$ cat src/rtl/muldiv_pkg.sv
// Shared operation and state encodings for the HI/LO multiply/divide controller.
package muldiv_pkg;

    typedef enum logic [1:0] {
        MD_MULT  = 2'b00,
        MD_MULTU = 2'b01,
        MD_DIV   = 2'b10,
        MD_DIVU  = 2'b11
    } md_op_e;

    typedef enum logic [1:0] {
        IDLE = 2'd0,
        CALC = 2'd1,
        FIX  = 2'd2
    } md_state_e;

    function automatic logic op_is_signed(input logic [1:0] op);
        return (op == MD_MULT) || (op == MD_DIV);
    endfunction

    function automatic logic op_is_div(input logic [1:0] op);
        return op[1];
    endfunction

endpackage

$ cat src/rtl/muldiv_if.sv
// Pipeline-side bundle of the multiply/divide unit: request, mthi/mtlo writes, HI/LO and status.
interface muldiv_if #(
    parameter int W = 32
);
    logic         start;
    logic [1:0]   op;
    logic [W-1:0] a;
    logic [W-1:0] b;
    logic         hi_we;
    logic         lo_we;
    logic [W-1:0] wdata;
    logic         busy;
    logic         done;
    logic [W-1:0] hi;
    logic [W-1:0] lo;
    logic         div_unsup;

    modport master (
        output start, op, a, b, hi_we, lo_we, wdata,
        input  busy, done, hi, lo, div_unsup
    );

    modport slave (
        input  start, op, a, b, hi_we, lo_we, wdata,
        output busy, done, hi, lo, div_unsup
    );
endinterface

$ cat src/rtl/muldiv_dp.sv
// One shift-add multiply step or one restoring-divide step per cycle on unsigned magnitudes.
// The divide step exists only when MULDIV_DIV_EN is defined.
module muldiv_dp #(
    parameter int W = 32
) (
    input  logic         clk,
    input  logic         rst,
    input  logic         load,
    input  logic         step,
`ifdef MULDIV_DIV_EN
    input  logic         is_div,
`endif
    input  logic [W-1:0] opa,
    input  logic [W-1:0] opb,
    output logic [W-1:0] res_hi,
    output logic [W-1:0] res_lo
);

    // acc: product high half / remainder; sh: multiplier shifting out / quotient shifting in
    logic [W-1:0] acc_q, acc_d;
    logic [W-1:0] sh_q, sh_d;
    logic [W-1:0] m_q, m_d;
    logic [W:0]   add_sum;
`ifdef MULDIV_DIV_EN
    logic [W:0]   rem_sh;
    logic [W:0]   rem_diff;
`endif

    always_comb begin
        acc_d   = acc_q;
        sh_d    = sh_q;
        m_d     = m_q;
        add_sum = sh_q[0] ? ({1'b0, acc_q} + {1'b0, m_q}) : {1'b0, acc_q};
`ifdef MULDIV_DIV_EN
        rem_sh   = {acc_q, sh_q[W-1]};
        rem_diff = rem_sh - {1'b0, m_q};
`endif
        if (load) begin
            acc_d = '0;
            sh_d  = opa;
            m_d   = opb;
        end else if (step) begin
`ifdef MULDIV_DIV_EN
            if (is_div) begin
                acc_d = rem_diff[W] ? rem_sh[W-1:0] : rem_diff[W-1:0];
                sh_d  = {sh_q[W-2:0], ~rem_diff[W]};
            end else
`endif
            begin
                acc_d = add_sum[W:1];
                sh_d  = {add_sum[0], sh_q[W-1:1]};
            end
        end
    end

    always_ff @(posedge clk) begin
        if (rst) begin
            acc_q <= '0;
            sh_q  <= '0;
            m_q   <= '0;
        end else begin
            acc_q <= acc_d;
            sh_q  <= sh_d;
            m_q   <= m_d;
        end
    end

    assign res_hi = acc_q;
    assign res_lo = sh_q;

endmodule

$ cat src/rtl/muldiv_ctrl.sv
// HI/LO multiply/divide controller: FSM, iteration counter, sign handling and HI/LO registers.
// MULDIV_DIV_EN enables div/divu; without it a div request only pulses div_unsup.
//   state | meaning
//   IDLE  | accept start, mthi/mtlo writes land here
//   CALC  | ITER iteration steps on operand magnitudes
//   FIX   | sign-correct result, write HI/LO, pulse done
module muldiv_ctrl
    import muldiv_pkg::*;
#(
    parameter int W    = 32,
    parameter int ITER = W
) (
    input logic     clk,
    input logic     rst,
    muldiv_if.slave bus
);

    localparam int CW = (ITER > 1) ? $clog2(ITER) : 1;

    md_state_e      state_q, state_d;
    logic [CW-1:0]  cnt_q, cnt_d;
    logic           neg_q, neg_d;
    logic [W-1:0]   hi_q, hi_d;
    logic [W-1:0]   lo_q, lo_d;
    logic           accept, dp_load, dp_step;
    logic           sgn_a, sgn_b;
    logic [W-1:0]   abs_a, abs_b, res_hi, res_lo;
    logic [2*W-1:0] prod;
`ifdef MULDIV_DIV_EN
    logic [1:0]     op_q, op_d;
    logic           sa_q, sa_d;
    logic           bz_q, bz_d;

    assign accept        = bus.start;
    assign bus.div_unsup = 1'b0;
`else
    logic           unsup_q, unsup_d;

    assign accept        = bus.start & ~op_is_div(bus.op);
    assign unsup_d       = (state_q == IDLE) & bus.start & op_is_div(bus.op);
    assign bus.div_unsup = unsup_q;
`endif

    assign sgn_a = op_is_signed(bus.op) & bus.a[W-1];
    assign sgn_b = op_is_signed(bus.op) & bus.b[W-1];
    assign abs_a = sgn_a ? -bus.a : bus.a;
    assign abs_b = sgn_b ? -bus.b : bus.b;
    assign prod  = {res_hi, res_lo};

    muldiv_dp #(.W(W)) u_dp (
        .clk    (clk),
        .rst    (rst),
        .load   (dp_load),
        .step   (dp_step),
`ifdef MULDIV_DIV_EN
        .is_div (op_q[1]),
`endif
        .opa    (abs_a),
        .opb    (abs_b),
        .res_hi (res_hi),
        .res_lo (res_lo)
    );

    always_comb begin
        state_d = state_q;
        cnt_d   = cnt_q;
        neg_d   = neg_q;
        hi_d    = hi_q;
        lo_d    = lo_q;
        dp_load = 1'b0;
        dp_step = 1'b0;
`ifdef MULDIV_DIV_EN
        op_d    = op_q;
        sa_d    = sa_q;
        bz_d    = bz_q;
`endif
        case (state_q)
            IDLE: begin
                if (accept) begin
                    state_d = CALC;
                    cnt_d   = '0;
                    dp_load = 1'b1;
                    neg_d   = sgn_a ^ sgn_b;
`ifdef MULDIV_DIV_EN
                    op_d    = bus.op;
                    sa_d    = sgn_a;
                    bz_d    = (bus.b == '0);
`endif
                end else if (!bus.start) begin
                    if (bus.hi_we) hi_d = bus.wdata;
                    if (bus.lo_we) lo_d = bus.wdata;
                end
            end
            CALC: begin
                dp_step = 1'b1;
                cnt_d   = cnt_q + CW'(1);
                if (cnt_q == CW'(ITER - 1)) state_d = FIX;
            end
            FIX: begin
`ifdef MULDIV_DIV_EN
                if (op_is_div(op_q)) begin
                    lo_d = neg_q ? -res_lo : res_lo;
                    hi_d = sa_q ? -res_hi : res_hi;
                    // divide by zero: quotient all ones, remainder already carries a
                    if (bz_q) lo_d = '1;
                end else
`endif
                begin
                    {hi_d, lo_d} = neg_q ? -prod : prod;
                end
                state_d = IDLE;
            end
            default: state_d = IDLE;
        endcase
    end

    always_ff @(posedge clk) begin
        if (rst) begin
            state_q <= IDLE;
            cnt_q   <= '0;
            neg_q   <= 1'b0;
            hi_q    <= '0;
            lo_q    <= '0;
`ifdef MULDIV_DIV_EN
            op_q    <= '0;
            sa_q    <= 1'b0;
            bz_q    <= 1'b0;
`else
            unsup_q <= 1'b0;
`endif
        end else begin
            state_q <= state_d;
            cnt_q   <= cnt_d;
            neg_q   <= neg_d;
            hi_q    <= hi_d;
            lo_q    <= lo_d;
`ifdef MULDIV_DIV_EN
            op_q    <= op_d;
            sa_q    <= sa_d;
            bz_q    <= bz_d;
`else
            unsup_q <= unsup_d;
`endif
        end
    end

    assign bus.busy = (state_q != IDLE);
    assign bus.done = (state_q == FIX);
    assign bus.hi   = hi_q;
    assign bus.lo   = lo_q;

endmodule

$ cat src/flat_wrapper.sv
// flat-port wrapper written by rule: the top's interface ports become plain ports
module muldiv_ctrl_flat import muldiv_pkg::*;
#(
    parameter int W    = 32,
    parameter int ITER = W
)
  (clk, rst, bus_start, bus_op, bus_a, bus_b, bus_hi_we, bus_lo_we, bus_wdata, bus_busy, bus_done, bus_hi, bus_lo, bus_div_unsup);
  muldiv_if #(.W(W)) bus_i ();
  input logic clk;
  input logic rst;
  input wire logic [$bits(bus_i.start)-1:0] bus_start;
  input wire logic [$bits(bus_i.op)-1:0] bus_op;
  input wire logic [$bits(bus_i.a)-1:0] bus_a;
  input wire logic [$bits(bus_i.b)-1:0] bus_b;
  input wire logic [$bits(bus_i.hi_we)-1:0] bus_hi_we;
  input wire logic [$bits(bus_i.lo_we)-1:0] bus_lo_we;
  input wire logic [$bits(bus_i.wdata)-1:0] bus_wdata;
  output wire logic [$bits(bus_i.busy)-1:0] bus_busy;
  output wire logic [$bits(bus_i.done)-1:0] bus_done;
  output wire logic [$bits(bus_i.hi)-1:0] bus_hi;
  output wire logic [$bits(bus_i.lo)-1:0] bus_lo;
  output wire logic [$bits(bus_i.div_unsup)-1:0] bus_div_unsup;
  assign bus_i.start = bus_start;
  assign bus_i.op = bus_op;
  assign bus_i.a = bus_a;
  assign bus_i.b = bus_b;
  assign bus_i.hi_we = bus_hi_we;
  assign bus_i.lo_we = bus_lo_we;
  assign bus_i.wdata = bus_wdata;
  assign bus_busy = bus_i.busy;
  assign bus_done = bus_i.done;
  assign bus_hi = bus_i.hi;
  assign bus_lo = bus_i.lo;
  assign bus_div_unsup = bus_i.div_unsup;
  muldiv_ctrl #(.W(W), .ITER(ITER)) u_core (.clk(clk), .rst(rst), .bus(bus_i));
endmodule
$ cat config.mk
export PLATFORM = asap7
export DESIGN_NAME = muldiv_ctrl_flat
export DESIGN_NICKNAME = d
export VERILOG_FILES = /design/src/rtl/muldiv_pkg.sv /design/src/rtl/muldiv_if.sv /design/src/rtl/muldiv_dp.sv /design/src/rtl/muldiv_ctrl.sv /design/src/flat_wrapper.sv
export SDC_FILE = /design/constraint.sdc
export NUM_CORES = 1
export LEC_CHECK = 0
export CORE_ASPECT_RATIO = 0.75
export CORE_MARGIN = 1.2
export CORE_UTILIZATION = 50
export CORNER = WC
export DETAILED_ROUTE_END_ITERATION = 8
export DONT_BUFFER_PORTS = 1
export GPL_ROUTABILITY_DRIVEN = 1
export GPL_TIMING_DRIVEN = 0
export PLACE_DENSITY = 0.68
export SLEW_MARGIN = 25
export SYNTH_ARGS = -nofsm -noshare
export SYNTH_HDL_FRONTEND = slang
export SYNTH_SLANG_ARGS = --single-unit
export TNS_END_PERCENT = 1
$ cat constraint.sdc
# times in ps, capacitances in fF
create_clock -name clk -period 650 [get_ports clk]
set_input_delay 65 -clock clk [delete_from_list [all_inputs] [get_ports clk]]
set_output_delay 65 -clock clk [all_outputs]
set_load 2 [all_outputs]
# Word level (Yosys, flattened, before mapping)
# Index checks and enable logic that the tools add are counted.
[word_totals] register_bits=169 inputBits=103 out_inout_bits=67 wordCells=66
[classes] add_sub_neg=5 n_eq_ne=10 n_mux=22 bitwise=7 reduce_logical=13
[op_table] operator="two-way mux 32 bit" n=10
[op_table] operator="case mux 32 bit (2 select lines)" n=2
[op_table] operator="two-way mux 64 bit" n=1
[op_table] operator="negation 32 bit" n=2
[op_table] operator="negation 64 bit" n=1
[op_table] operator="adder 32 x 32 -> 33 bit" n=1
[op_table] operator="two-way mux 33 bit" n=1
[op_table] operator="case mux 5 bit (2 select lines)" n=1
[op_table] operator="inequality test 2 bit, second input constant" n=4
[op_table] operator="AND reduction 4 bit" n=2
[op_table] operator="nonzero test 2 bit" n=4
[op_table] operator="AND reduction 2 bit" n=3
[op_table] operator="adder 5 x 1 -> 5 bit, second input constant" n=1
[op_table] operator="bitwise AND 1 bit" n=5
[op_table] operator="equality test 5 bit, second input constant" n=1
[op_table] operator="two-way mux 5 bit" n=1
[op_table] operator="equality test 2 bit, second input constant" n=2
[op_table] operator="logical NOT 2 bit" n=2
[op_table] operator="two-way mux 2 bit" n=2
[op_table] operator="inequality test 2 x 1 -> 1 bit, second input constant" n=2
[op_table] operator="case mux 2 bit (2 select lines)" n=1
[op_table] operator="two-way mux 1 bit" n=3
[op_table] operator="equality test 2 x 1 -> 1 bit, second input constant" n=1
[op_table] operator="OR reduction 2 bit" n=1
[op_table] operator="other kinds (3)" n=3

# Longest topological paths before layout
# Gate-level depths: netlist of the first run.
[logic_depth] depth_word=5 mapped_depth=13

# Hierarchy
# From an unflattened synthesis of the first run, not the netlist that was laid out.
[unflattened] hier_cells=1882 area_unflattened_um2=219.648
[by_module_without_submodules] mod="muldiv_dp" instances=1 cells_each=989 area_per_inst_um2=117.209
[by_module_without_submodules] mod="muldiv_ctrl" instances=1 cells_each=893 area_per_inst_um2=102.439

# Least setup slack after synthesis of the first run
# OpenSTA, ideal clock, no wires.
[synth_path] path_kind="register to register" from="register u_core.u_dp.acc_q[1], in the netlist u_core.u_dp.res_hi[1]" to="register u_core.u_dp.acc_q[27], in the netlist u_core.u_dp.res_hi[27]" arrival_time_ps=672.5 setup_slack_ps=-50.1 stages_incl_launch_ff=14 synth_period_minus_slack_ps=700.1 cell_sequence="DFFHQNx1 > BUFx2 > INVx1 > FAx1 > MAJx2 > MAJx2 > OA211x2 > OA22x2 > OA211x2 > AO21x1 > OR5x1 > XOR2x2 > OA211x2 > BUFx2"
[synth_between] elab_chain_len=2
[synth_lines] element="from (decl)" line_no="muldiv_dp.sv:20" source="logic [W-1:0] acc_q, acc_d;"
[synth_lines] element="from (signal assigned)" line_no="muldiv_dp.sv:58" source="acc_q <= '0;"
[synth_lines] element="from (signal assigned)" line_no="muldiv_dp.sv:62" source="acc_q <= acc_d;"
[synth_lines] element="adder 32 x 32 -> 33 bit" line_no="muldiv_dp.sv:33" source="add_sum = sh_q[0] ? ({1'b0, acc_q} + {1'b0, m_q}) : {1'b0, acc_q};"
[synth_lines] element="two-way mux 33 bit" line_no="muldiv_dp.sv:33"
# Every way passes these cells.
# A chain may end at the register's enable or synchronous reset.

# Final worst setup path of the first run
[layout_path] from="register u_core.u_dp.m_q[1]" to="register u_core.u_dp.acc_q[23], in the netlist u_core.u_dp.res_hi[23]"
[layout_between] elab_chain_len=2
[layout_lines] element="from (decl)" line_no="muldiv_dp.sv:22" source="logic [W-1:0] m_q, m_d;"
[layout_lines] element="from (signal assigned)" line_no="muldiv_dp.sv:64" source="m_q <= m_d;"
[layout_lines] element="adder 32 x 32 -> 33 bit" line_no="muldiv_dp.sv:33"
[layout_lines] element="two-way mux 33 bit" line_no="muldiv_dp.sv:33"
# Every way passes these cells.

==> Flow_metrics.wiki, run 1 <==
{| class="wikitable"
! Metric !! Value
|-
| Run status || finished, violations left
|-
| Violated checks || negative setup slack
|-
| Post-route worst hold slack || between 4 and 5 ps
|-
| DP Wirelength || 4590 um
|-
| Max-cap check violation count || 0
|-
| Worst-Margin Slew || 144 ps
|-
| Final-report max-slew violation count || 0
|-
| Power per standard cell area || ~3600 mW/mm2
|-
| Synth Register Bits || 169
|-
| Peak Freq || roughly 1500 MHz
|-
| Warnings, synthesis || 1
|-
| Layout overhead on the synthesized area || 7.96%
|-
| Number of buffers between clock root and the deepest sink || 2
|-
| Io pins || 170
|-
| Per-instance average area after synthesis || ~0.12 um2
|-
| Combinational family with the most area after synthesis || compound AO/OA/AOI/OAI gates
|-
| Share of the clock period used by the worst path || 1.04
|-
| Most common cell after layout, fill and taps aside || BUFx2_ASAP7_75t_R
|-
| Detailed-route vias per instance || 8.68
|-
| GRT Util Overall || 0.131
|-
| Clock latency of the later-clocked register in the worst-skew pair || approximately 120 ps
|-
| Htree depth || 4
|-
| Number of global-route vias before repair || 14.0k
|-
| Setup crit end kind || flip-flop
|-
| Reg clk slew, reported paths || between 20 and 25 ps
|-
| Average wire length per cell after detail routing || between 3 and 4 um
|-
| # clock sinks || about 170
|-
| Crit path cell chain || INVx2, FAx1, MAJx2, MAJx2, OA211x2, OA22x2, OA211x2, BUFx6f, OA21x2, XOR2x2, AND5x1, OR3x1
|-
| Hold violation count in the final report || 0
|-
| Crit path max-delay cell type || DFFHQNx1_ASAP7_75t_R
|-
| Static leakage || just under 3000 nW
|-
| Peak fanout along the critical path || 3
|-
| Part of the Yosys area used for sequential elements || 0.237
|-
| Number of DRC markers in iteration 0 || slightly above 400
|-
| Final setup vio count || 4
|-
| Die Area || roughly 520 um2
|-
| Xor/xnor cell area share of the yosys netlist || 0.157
|-
| Diodes inserted || 0
|-
| Dpl ws || -79.9 ps
|-
| HP Class || in2reg
|-
| Core area || about 410 um2
|-
| CP startpoint kind || flip-flop
|-
| GRT overflow || 0
|-
| CTS tree || done
|-
| Sequential cell area in the final layout || 49.3 um2
|-
| Buffers and inverters on the worst path || 2
|-
| Type of the worst setup path || reg2reg
|-
| Final Core Density || 0.553
|-
| Cell Count, Final, Fillers Out || approximately 1.9k
|-
| Number of distinct library cells after synthesis || 44
|-
| Largest vdd supply drop || 1.95 mV
|-
| Starting Density || 0.512
|-
| Cell class contributing the biggest share of worst-path delay || compound AO/OA/AOI/OAI gates
|-
| Num CTS Buffers || 17
|-
| Post-layout nets || ~1.9k
|-
| Critical path required time || 744 ps
|-
| Cells after DPL || ~1.8k
|-
| Flop-to-flop setup slack || -24 ps
|-
| Global-route wire length before repair || roughly 8400 um
|-
| Headroom to the max-slew limit || 0.551
|-
| Adder-cell share of the synthesized area || 0.0168
|-
| Unrepaired setup endpoints after global routing || true
|-
| Remaining antenna violation count after routing || 0
|-
| Ys flop type || DFFHQNx1_ASAP7_75t_R
|-
| Post-detailed-routing wire length || around 6000 um
|-
| Fill cells || 2172
|-
| Count of unresolved DRC violations after routing || 0
|-
| Horiz. Die Dim || 25.9 um
|-
| Async set or reset register ratio after synthesis || 0
|-
| Post-synth design cell area || about 210 um2
|-
| Clk root buf || BUFx8_ASAP7_75t_R
|-
| Slowest stage delay, CP || roughly 90 ps
|-
| Arr. time, crit path || ~770 ps
|-
| Setup TNS Final || -55.7 ps
|-
| Post-placement cell area || 212 um2
|-
| Nets in the synthesized netlist || between 1.5k and 2k
|-
| Final setup slack of the worst path || -23.7 ps
|-
| Share of final-layout standard cells stronger than drive strength 1 || 0.489
|-
| IO buf count || 0
|-
| Simple-gate area share of the yosys netlist || 0.232
|-
| Row count || 64
|-
| Detailed-route via count || about 17k
|-
| Synthesized instance count || between 1.5k and 2k
|-
| Placer Congestion || 0.639
|-
| Total Power || ~0.80 mW
|-
| Tmin final || 674 ps
|-
| Pin count of the biggest net entering global routing || 17
|-
| Floorplan die height || between 20 and 25 um
|-
| Compound-cell area share of the yosys netlist || 0.261
|-
| Commonest cells after routing, fill and taps aside || BUFx2_ASAP7_75t_R, DFFHQNx1_ASAP7_75t_R, NAND2x1_ASAP7_75t_R
|-
| Post-route cell area || 224 um2
|-
| Multi-input combinational cell area || 139 um2
|-
| Router iterations before antenna repair || 4
|-
| Skew final || slightly above 10 ps
|}
cell families after synthesis:
kind of cell / count (synthesis)
AOI/OAI and AO/OA: 474
xor gates and xnor gates: 203
adders and majority gates: 26
buffers and inverters: 311
DFF: 169
and+or+nand+nor: 523
layer usage:
metal  wire, um  share of wire  vias to the layer above  GRT usage
M7            0              0                        -          0
M6            1        0.00017                        0          0
M5          224          0.038                        2     0.0326
M4          901           0.15                      179     0.0520
M3         2400           0.41                     1430      0.224
M2         2300           0.39                     8981      0.333
M1            -              -                     6032          -
layout make-up:
cell class                 count  area share
multi-input combinational   1226       0.619
sequential                   169       0.220
buffer                       206      0.0686
clock buffer                  21      0.0298
inverter                     102      0.0200
timing repair buffer          53      0.0179
tap                          128      0.0166
clock inverter                11     0.00786
what timing repair did:
item                                   4_1_cts  5_1_grt
setup endpoints to repair                   22       13
setup buffers                               10        5
resized for setup                            7        9
endpoints found under the hold margin       39        4
pin swaps                                   12        9
hold buffers                                35        3
power breakdown:
group	switching [mW]	internal [mW]
clock	0.117	0.184
sequential	0.0173	0.266
combinational	0.103	0.114
total	0.237	0.563
registers in the layout, indices dropped and copies added, names as in the netlist:
| name | cells |
|---|---|
| u_core.u_dp.res_hi | 32 |
| u_core.bus.lo | 32 |
| u_core.bus.hi | 32 |
| u_core.bus.div_unsup | 1 |
| u_core.u_dp.res_lo | 32 |
| u_core.state_q | 2 |
| u_core.u_dp.m_q | 32 |
| u_core.cnt_q | 5 |
| u_core.neg_q | 1 |
cells in the mapped netlist (55+ instances only):
master | n | area, um2
AND2x2_ASAP7_75t_R | 80 | 7.00
AND3x1_ASAP7_75t_R | 57 | 4.99
AO21x1_ASAP7_75t_R | 137 | 12.0
BUFx2_ASAP7_75t_R | 204 | 14.9
DFFHQNx1_ASAP7_75t_R | 169 | 49.3
INVx1_ASAP7_75t_R | 102 | 4.46
NAND2x1_ASAP7_75t_R | 160 | 14.0
OA211x2_ASAP7_75t_R | 135 | 15.7
OA21x2_ASAP7_75t_R | 72 | 7.35
OR3x1_ASAP7_75t_R | 55 | 4.81
XNOR2x2_ASAP7_75t_R | 118 | 18.9
XOR2x2_ASAP7_75t_R | 84 | 13.5
worst paths after layout:
kind,start,to,depth (start not counted)
worst max-delay path,u_core.u_dp.m_q[1],u_core.u_dp.res_hi[23],12
worst min-delay path,bus_wdata[23],u_core.bus.hi[23],3
worst max register to register,u_core.u_dp.m_q[1],u_core.u_dp.res_hi[23],12
worst min register to register,u_core.bus.lo[10],u_core.bus.lo[10],1
tightest hold or removal path: stages:
cell and delay (ps):
NAND2x1_ASAP7_75t_R 22, OA211x2_ASAP7_75t_R 41, AOI211x1_ASAP7_75t_R 15
Note: power is estimated with default switching activity, not from simulation.
==> run 2, diff against run 1 <==
--- a/config.mk
+++ b/config.mk
@@ -6,7 +6,7 @@
 export NUM_CORES = 1
 export LEC_CHECK = 0
-export CORE_ASPECT_RATIO = 0.75
+export CORE_ASPECT_RATIO = 1.4
 export CORE_MARGIN = 1.2
-export CORE_UTILIZATION = 50
+export CORE_UTILIZATION = 58
 export CORNER = WC
 export DETAILED_ROUTE_END_ITERATION = 8
@@ -14,5 +14,5 @@
 export GPL_ROUTABILITY_DRIVEN = 1
 export GPL_TIMING_DRIVEN = 0
-export PLACE_DENSITY = 0.68
+export PLACE_DENSITY = 0.77
 export SLEW_MARGIN = 25
 export SYNTH_ARGS = -nofsm -noshare
==> constraint.sdc (replaced) <==
# times in ps, capacitances in fF
create_clock -name clk -period 650 [get_ports clk]
set_input_delay 32.5 -clock clk [delete_from_list [all_inputs] [get_ports clk]]
set_output_delay 32.5 -clock clk [all_outputs]
set_load 2 [all_outputs]
==> run 2 against run 1 <==
Net effect: the flow now finishes without violations; via count increased by 0.32%; combinational power increased by 4%; sequential cell count unchanged; largest power group unchanged.
==> Flow_metrics.wiki, run 2 (same netlist as run 1, synthesis figures left out) <==
{| class="wikitable"
! Metric !! Value
|-
| Run status || finished, final reports clean (was finished, violations left)
|-
| IO buf count || 0 (unchanged)
|-
| Peak Freq || 1540 MHz (was 1480 MHz)
|-
| Post-route worst hold slack || 3.68 ps (was 4.41 ps)
|-
| Pin count of the biggest net entering global routing || 19 (was 17)
|-
| Router iterations before antenna repair || 4 (unchanged)
|-
| Htree depth || 4 (unchanged)
|-
| Number of buffers between clock root and the deepest sink || 2 (unchanged)
|-
| Most common cell after layout, fill and taps aside || BUFx2_ASAP7_75t_R (unchanged)
|-
| Core area || 353 um2 (was 406 um2)
|-
| GRT Util Overall || 0.144 (was 0.131)
|-
| Average wire length per cell after detail routing || 2.77 um (was 3.04 um)
|-
| Remaining antenna violation count after routing || 0 (unchanged)
|-
| Global-route wire length before repair || 8250 um (was 8380 um)
|-
| Starting Density || 0.589 (was 0.512)
|-
| Num CTS Buffers || 17 (unchanged)
|-
| Commonest cells after routing, fill and taps aside || BUFx2_ASAP7_75t_R, DFFHQNx1_ASAP7_75t_R, NAND2x1_ASAP7_75t_R (unchanged)
|-
| CTS tree || done (unchanged)
|-
| Max-cap check violation count || 0 (unchanged)
|-
| # clock sinks || 169 (unchanged)
|-
| Number of global-route vias before repair || 15.0k (was 14.0k)
|-
| Reg clk slew, reported paths || 22 ps (about the same)
|-
| Worst-Margin Slew || 150 ps (was 144 ps)
|-
| Final-report max-slew violation count || 0 (unchanged)
|-
| Clk root buf || BUFx8_ASAP7_75t_R (unchanged)
|-
| Arr. time, crit path || 756 ps (was 768 ps)
|-
| Switch share || 0.303 (was 0.295)
|-
| Type of the worst setup path || reg2reg (unchanged)
|-
| Layout overhead on the synthesized area || 12.0% (was 7.96%)
|-
| Critical path required time || 757 ps (was 744 ps)
|-
| Switching power || 0.248 mW (was 0.237 mW)
|-
| Die Area || 456 um2 (was 520 um2)
|-
| Unrepaired setup endpoints after global routing || true (unchanged)
|-
| Io pins || 170 (unchanged)
|-
| Proportion of power drawn by combinational gates || 0.280 (was 0.272)
|-
| Static leakage || 3070 nW (was 2980 nW)
|-
| Post-placement cell area || 213 um2 (was 212 um2)
|-
| Worst reg-to-reg path cell count || 12 (unchanged)
|-
| Relative contribution of the clock network to total power || 0.374 (was 0.375)
|-
| Start of the worst register-to-register path || u_core.u_dp.m_q[1] (unchanged)
|-
| Number of DRC markers in iteration 0 || 326 (was 408)
|-
| Diodes inserted || 0 (unchanged)
|-
| Final setup vio count || 0 (was 4)
|-
| GRT overflow || 0 (unchanged)
|-
| Detailed-route via count || 16.7k (was 16.6k)
|-
| Floorplan die height || 24.8 um (was 20.1 um)
|-
| Horiz. Die Dim || 18.4 um (was 25.9 um)
|-
| Peak fanout along the critical path || 4 (was 3)
|-
| Final setup slack of the worst path || 1.35 ps (was -23.7 ps)
|-
| Total internal power || 0.566 mW (was 0.563 mW)
|-
| DP Wirelength || 4410 um (was 4590 um)
|-
| Largest vdd supply drop || 3.14 mV (was 1.95 mV)
|-
| Clock latency of the later-clocked register in the worst-skew pair || 120 ps (was 118 ps)
|-
| Number of cells traversed by the worst hold path || 3 (unchanged)
|-
| End of the worst register-to-register path || u_core.u_dp.res_hi[19] (was u_core.u_dp.res_hi[23])
|-
| Multi-input combinational cell area || 139 um2 (about the same)
|-
| CP startpoint kind || flip-flop (unchanged)
|-
| Post-route cell area || 233 um2 (was 224 um2)
|-
| Tmin final || 649 ps (was 674 ps)
|-
| Skew final || 11.8 ps (was 10.3 ps)
|-
| Post-layout nets || 1963 (was 1879)
|-
| Endpoint with the worst hold slack || u_core.u_dp.m_q[8] (was u_core.bus.hi[23])
|-
| Count of unresolved DRC violations after routing || 0 (unchanged)
|-
| Sequential share of power || 0.347 (was 0.353)
|-
| Share of the clock period used by the worst path || 0.998 (was 1.04)
|-
| Setup TNS Final || 0 ps (was -55.7 ps)
|-
| Final Core Density || 0.660 (was 0.553)
|-
| Headroom to the max-slew limit || 0.531 (was 0.551)
|-
| Post-detailed-routing wire length || 5630 um (was 5830 um)
|-
| Fill cells || 1818 (was 2172)
|-
| Sequential cell area in the final layout || 49.3 um2 (unchanged)
|-
| Detailed-route vias per instance || 8.19 (was 8.68)
|-
| Share of final-layout standard cells stronger than drive strength 1 || 0.513 (was 0.489)
|-
| Dpl ws || -63.0 ps (was -79.9 ps)
|-
| Worst Hold Launch || bus_b[8] (was bus_wdata[23])
|-
| Flop-to-flop setup slack || 1 ps (was -24 ps)
|-
| HP Class || in2reg (unchanged)
|-
| Power per standard cell area || 3510 mW/mm2 (was 3580 mW/mm2)
|-
| Row count || 82 (was 64)
|-
| Placer Congestion || 0.646 (was 0.639)
|-
| Hold violation count in the final report || 0 (unchanged)
|-
| Setup crit end kind || flip-flop (unchanged)
|}
## run 2: cell count changes in the layout (fill, tap and decap cells not counted), moves of 2 or more
cell / previous run / this run
BUFx2_ASAP7_75t_R: 249 / 333
BUFx6f_ASAP7_75t_R: 6 / 4
CKINVDCx6p67_ASAP7_75t_R: 0 / 2
CKINVDCx8_ASAP7_75t_R: 0 / 4
INVx3_ASAP7_75t_R: 2 / 0
INVx6_ASAP7_75t_R: 3 / 1
## run 2: timing repair
item,CTS,global route
hold buffers,112,7
gates resized for setup,11,4
setup endpoints to repair,22,9
gates cloned,0,0
pin swaps,11,8
endpoints found under the hold margin,78,7
setup buffers,11,7
## run 2: through the flow
| stage | std cells | power [mW] |
|---|---|---|
| 2_1_floorplan | 1706 | 0.472 |
| 3_3_place_gp | 1870 | 0.499 |
| 3_5_place_dp | 1870 | 0.501 |
| 4_1_cts | 2024 | 0.812 |
| 5_1_grt | 2036 | 0.833 |
| 6_report | 2036 | 0.816 |
## run 2: layout make-up
class / instances / share of cell area
flip-flops and latches: 169 / 0.212
inverters: 102 / 0.0193
clock inverters: 12 / 0.0142
plain buffers: 206 / 0.0661
repair buffers: 137 / 0.0430
multi-input cells: 1226 / 0.598
well taps: 164 / 0.0205
clock buffers: 20 / 0.0274
## run 2: worst max-delay path by stage
| stage | start | endpoint | cells past startpoint |
|---|---|---|---|
| after floorplan | u_core.u_dp.res_hi[0] | u_core.u_dp.res_hi[27] | 13 |
| after global placement | u_core.u_dp.m_q[1] | u_core.u_dp.res_hi[27] | 12 |
| after detailed placement | u_core.u_dp.res_hi[1] | u_core.u_dp.res_hi[27] | 13 |
| after CTS | u_core.u_dp.res_hi[0] | u_core.u_dp.res_hi[27] | 12 |
| after global routing | u_core.u_dp.m_q[1] | u_core.u_dp.res_hi[19] | 12 |
| final | u_core.u_dp.m_q[1] | u_core.u_dp.res_hi[19] | 12 |
## run 2: metal layers
layer	vias up	global-route usage	part of all wire	wire length (um)
M7	-	0	0	0
M5	4	0.0559	0.054	305
M1	6200	-	-	-
M4	206	0.0310	0.11	597
M6	0	0	0.00018	1
M2	9009	0.279	0.31	1740
M3	1259	0.328	0.53	2990
## run 2: power groups by stage
stage	Clock [mW]	Combinational, mW	Sequential [mW]
after global placement	0	0.209	0.290
after detailed placement	0	0.210	0.290
after CTS	0.304	0.224	0.283
after global routing	0.314	0.236	0.284
final	0.305	0.228	0.283
after floorplan	0	0.185	0.287
## run 2: critical path, stage by stage (launching register included)
cell                  delay (ps)
DFFHQNx1_ASAP7_75t_R          93
INVx2_ASAP7_75t_R             27
FAx1_ASAP7_75t_R              41
MAJx2_ASAP7_75t_R             56
MAJx2_ASAP7_75t_R             48
OA211x2_ASAP7_75t_R           53
OA22x2_ASAP7_75t_R            45
OA211x2_ASAP7_75t_R           63
XOR2x2_ASAP7_75t_R            57
AND2x2_ASAP7_75t_R            30
XNOR2x2_ASAP7_75t_R           51
OA211x2_ASAP7_75t_R           48
BUFx3_ASAP7_75t_R             28
==> run 3, diff against run 2 <==
Settings changed: ABC_AREA set to 0, REMOVE_ABC_BUFFERS set to 1.
==> run 3 against run 2 <==
Net effect: sequential share of layout area rose by 0.64 points; critical path depth shrank 3; fmax about the same; final area decreased by 2.5%; total power decreased by 4.9%; critical path type unchanged; non-clock buffer count down 88; first-iteration DRC count is 2.8% higher.
==> Flow_metrics.wiki, run 3 (same netlist as run 1, synthesis figures left out) <==
{| class="wikitable"
! Metric !! Value
|-
| Type of the worst setup path || reg2reg (unchanged)
|-
| Num CTS Buffers || 17 (unchanged)
|-
| Start point of the critical path || u_core.u_dp.res_lo[7] (was u_core.u_dp.m_q[1])
|-
| Arr. time, crit path || 734 ps (was 756 ps)
|-
| Post-detailed-routing wire length || 5010 um (was 5630 um)
|-
| Final setup vio count || 0 (unchanged)
|-
| Commonest cells after routing, fill and taps aside || BUFx2_ASAP7_75t_R, NAND2x1_ASAP7_75t_R, DFFHQNx1_ASAP7_75t_R (was BUFx2_ASAP7_75t_R, DFFHQNx1_ASAP7_75t_R, NAND2x1_ASAP7_75t_R)
|-
| Average wire length per cell after detail routing || 2.57 um (was 2.77 um)
|-
| Total Power || 0.776 mW (was 0.816 mW)
|-
| CTS tree || done (unchanged)
|-
| Cells after DPL || 1712 (was 1870)
|-
| Share of final-layout standard cells stronger than drive strength 1 || 0.496 (was 0.513)
|-
| Start of the worst register-to-register path || u_core.u_dp.res_lo[7] (was u_core.u_dp.m_q[1])
|-
| Final-report max-slew violation count || 0 (unchanged)
|-
| Unrepaired setup endpoints after global routing || true (unchanged)
|-
| Setup TNS Final || 0 ps (unchanged)
|-
| Placer Congestion || 0.622 (was 0.646)
|-
| Levels on crit path || 9 (was 12)
|-
| Peak Freq || 1540 MHz (about the same)
|-
| Largest vdd supply drop || 2.92 mV (was 3.14 mV)
|-
| M3 WL || 2700 um (was 2990 um)
|-
| Flop-to-flop setup slack || 0.8 ps (was 1 ps)
|-
| Core area || 353 um2 (unchanged)
|-
| Row count || 82 (unchanged)
|-
| Share of the clock period used by the worst path || 0.999 (was 0.998)
|-
| Fill cells || 1736 (was 1818)
|-
| Detailed-route via count || 15.9k (was 16.7k)
|-
| Count of unresolved DRC violations after routing || 0 (unchanged)
|-
| Starting Density || 0.589 (unchanged)
|-
| Buffers and inverters on the worst path || 0 (was 2)
|-
| Headroom to the max-slew limit || 0.271 (was 0.531)
|-
| Io pins || 170 (unchanged)
|-
| Sequential cell area in the final layout || 49.5 um2 (was 49.3 um2)
|-
| End of the worst register-to-register path || u_core.bus.hi[27] (was u_core.u_dp.res_hi[19])
|-
| Number of global-route vias before repair || 14.3k (was 15.0k)
|-
| Critical path required time || 734 ps (was 757 ps)
|-
| Remaining antenna violation count after routing || 0 (unchanged)
|-
| Horiz. Die Dim || 18.4 um (unchanged)
|-
| Number of DRC markers in iteration 0 || 335 (was 326)
|-
| Power per standard cell area || 3420 mW/mm2 (was 3510 mW/mm2)
|-
| Worst-Margin Slew || 233 ps (was 150 ps)
|-
| Clock latency of the later-clocked register in the worst-skew pair || 117 ps (was 120 ps)
|-
| Critical path destination || u_core.bus.hi[27] (was u_core.u_dp.res_hi[19])
|-
| Post-route cell area || 227 um2 (was 233 um2)
|-
| CP startpoint kind || flip-flop (unchanged)
|-
| Setup crit end kind || flip-flop (unchanged)
|-
| Global-route wire length before repair || 7590 um (was 8250 um)
|-
| Post-placement cell area || 204 um2 (was 213 um2)
|-
| Post-layout nets || 1875 (was 1963)
|-
| Router iterations before antenna repair || 4 (unchanged)
|-
| Slowest stage delay, CP || 103 ps (was 93 ps)
|-
| Static leakage || 2980 nW (was 3070 nW)
|-
| Max-cap check violation count || 0 (unchanged)
|-
| Die Area || 456 um2 (unchanged)
|-
| GRT Util Overall || 0.129 (was 0.144)
|-
| Detailed-routing wirelength on M2 || 1680 um (was 1740 um)
|-
| Diodes inserted || 0 (unchanged)
|-
| # clock sinks || 169 (unchanged)
|-
| Peak fanout along the critical path || 7 (was 4)
|-
| Total length of routed M4 wires || 486 um (was 597 um)
|-
| Run status || finished, final reports clean (unchanged)
|-
| GRT overflow || 0 (unchanged)
|-
| Crit path cell chain || AND3x1, AND5x2, AND4x1, AND4x2, AND3x1, AO21x1, XNOR2x2, OA211x2, AOI211x1 (was INVx2, FAx1, MAJx2, MAJx2, OA211x2, OA22x2, OA211x2, XOR2x2, AND2x2, XNOR2x2, OA211x2, BUFx3)
|-
| Detailed-route vias per instance || 8.17 (was 8.19)
|-
| HP Class || in2reg (unchanged)
|-
| Worst reg-to-reg path cell count || 9 (was 12)
|-
| Reg clk slew, reported paths || 20 ps (was 22 ps)
|-
| Max layer used || M5 (was M6)
|-
| Cell Count, Final, Fillers Out || 1948 (was 2036)
|-
| Tmin final || 649 ps (about the same)
|-
| Skew final || 9.24 ps (was 11.8 ps)
|-
| Htree depth || 4 (unchanged)
|-
| Multi-input combinational cell area || 139 um2 (unchanged)
|-
| Layout overhead on the synthesized area || 9.22% (was 12.0%)
|-
| Floorplan die height || 24.8 um (unchanged)
|-
| Hold violation count in the final report || 0 (unchanged)
|-
| Clk root buf || BUFx8_ASAP7_75t_R (unchanged)
|-
| Most prevalent standard cell on the critical path || AND3x1_ASAP7_75t_R (was OA211x2_ASAP7_75t_R)
|-
| Number of buffers between clock root and the deepest sink || 2 (unchanged)
|-
| DP Wirelength || 3720 um (was 4410 um)
|-
| Crit path max-delay cell type || DFFHQNx1_ASAP7_75t_R (unchanged)
|-
| Cell class contributing the biggest share of worst-path delay || simple AND/OR/NAND/NOR gates (was compound AO/OA/AOI/OAI gates)
|-
| IO buf count || 0 (unchanged)
|-
| Pin count of the biggest net entering global routing || 51 (was 19)
|-
| Most common cell after layout, fill and taps aside || BUFx2_ASAP7_75t_R (unchanged)
|}
==> run 3: changes by cell type in the layout (fill, tap and decap cells not counted), sizes merged <==
cell     delta
INV         +5
BUF        -84
CKINVDC     -9
==> run 3: worst min-delay path by stage <==
stage,from,endpoint,slack (ps),cells past startpoint
final,bus_b[5],u_core.u_dp.m_q[5],3,3
after global routing,bus_b[25],u_core.u_dp.m_q[25],0.04,3
after CTS,bus_b[4],u_core.u_dp.m_q[4],0.5,3
after detailed placement,rst,u_core.u_dp.res_lo[14],34,1
after global placement,rst,u_core.u_dp.res_lo[14],34,1
after floorplan,rst,u_core.cnt_q[1],24,1
==> run 3: metrics by stage <==
| step | utilization | worst slack, ps | hold WS [ps] |
|---|---|---|---|
| 6_report | 0.643 | 0.798 | 3.26 |
| 4_1_cts | 0.636 | -16.6 | 0.483 |
| 3_3_place_gp | 0.559 | -598 | 33.5 |
| 5_1_grt | 0.643 | -6.46 | 0.0407 |
| 3_5_place_dp | 0.579 | -103 | 34.1 |
| 2_1_floorplan | - | -331 | 23.8 |
==> run 3: worst min-delay path: stages <==
cell	delay [ps]
BUFx2_ASAP7_75t_R	21
XOR2x2_ASAP7_75t_R	38
OA211x2_ASAP7_75t_R	46
==> run 3: routing by layer <==
metal  global-route usage  vias up
M4                 0.0294      114
M5                 0.0313        0
M2                  0.266     8734
M1                      -     6024
M6                      0        0
M3                  0.291     1040
M7                      0        -
==> run 3: repair_timing <==
action / CTS / global route
endpoints found under the setup margin: 30 / 9
setup buffers: 9 / 26
hold buffers: 162 / 7
hold endpoints to repair: 134 / 7
pin swaps: 5 / 8
==> run 3: power breakdown <==
part / internal (mW) / total (mW) / switching (mW) / leakage (nW)
combinational: 0.118 / 0.215 / 0.0939 / 2370
sequential: 0.267 / 0.293 / 0.0255 / 463
clock: 0.164 / 0.269 / 0.104 / 146
==> run 3: area by class of cell <==
cell class / instances / share of cell area
multi-input cells: 1226 / 0.613
clock inverters: 8 / 0.00308
flip-flops and latches: 169 / 0.218
well taps: 164 / 0.0211
inverters: 102 / 0.0202
repair buffers: 255 / 0.0966
clock buffers: 24 / 0.0278
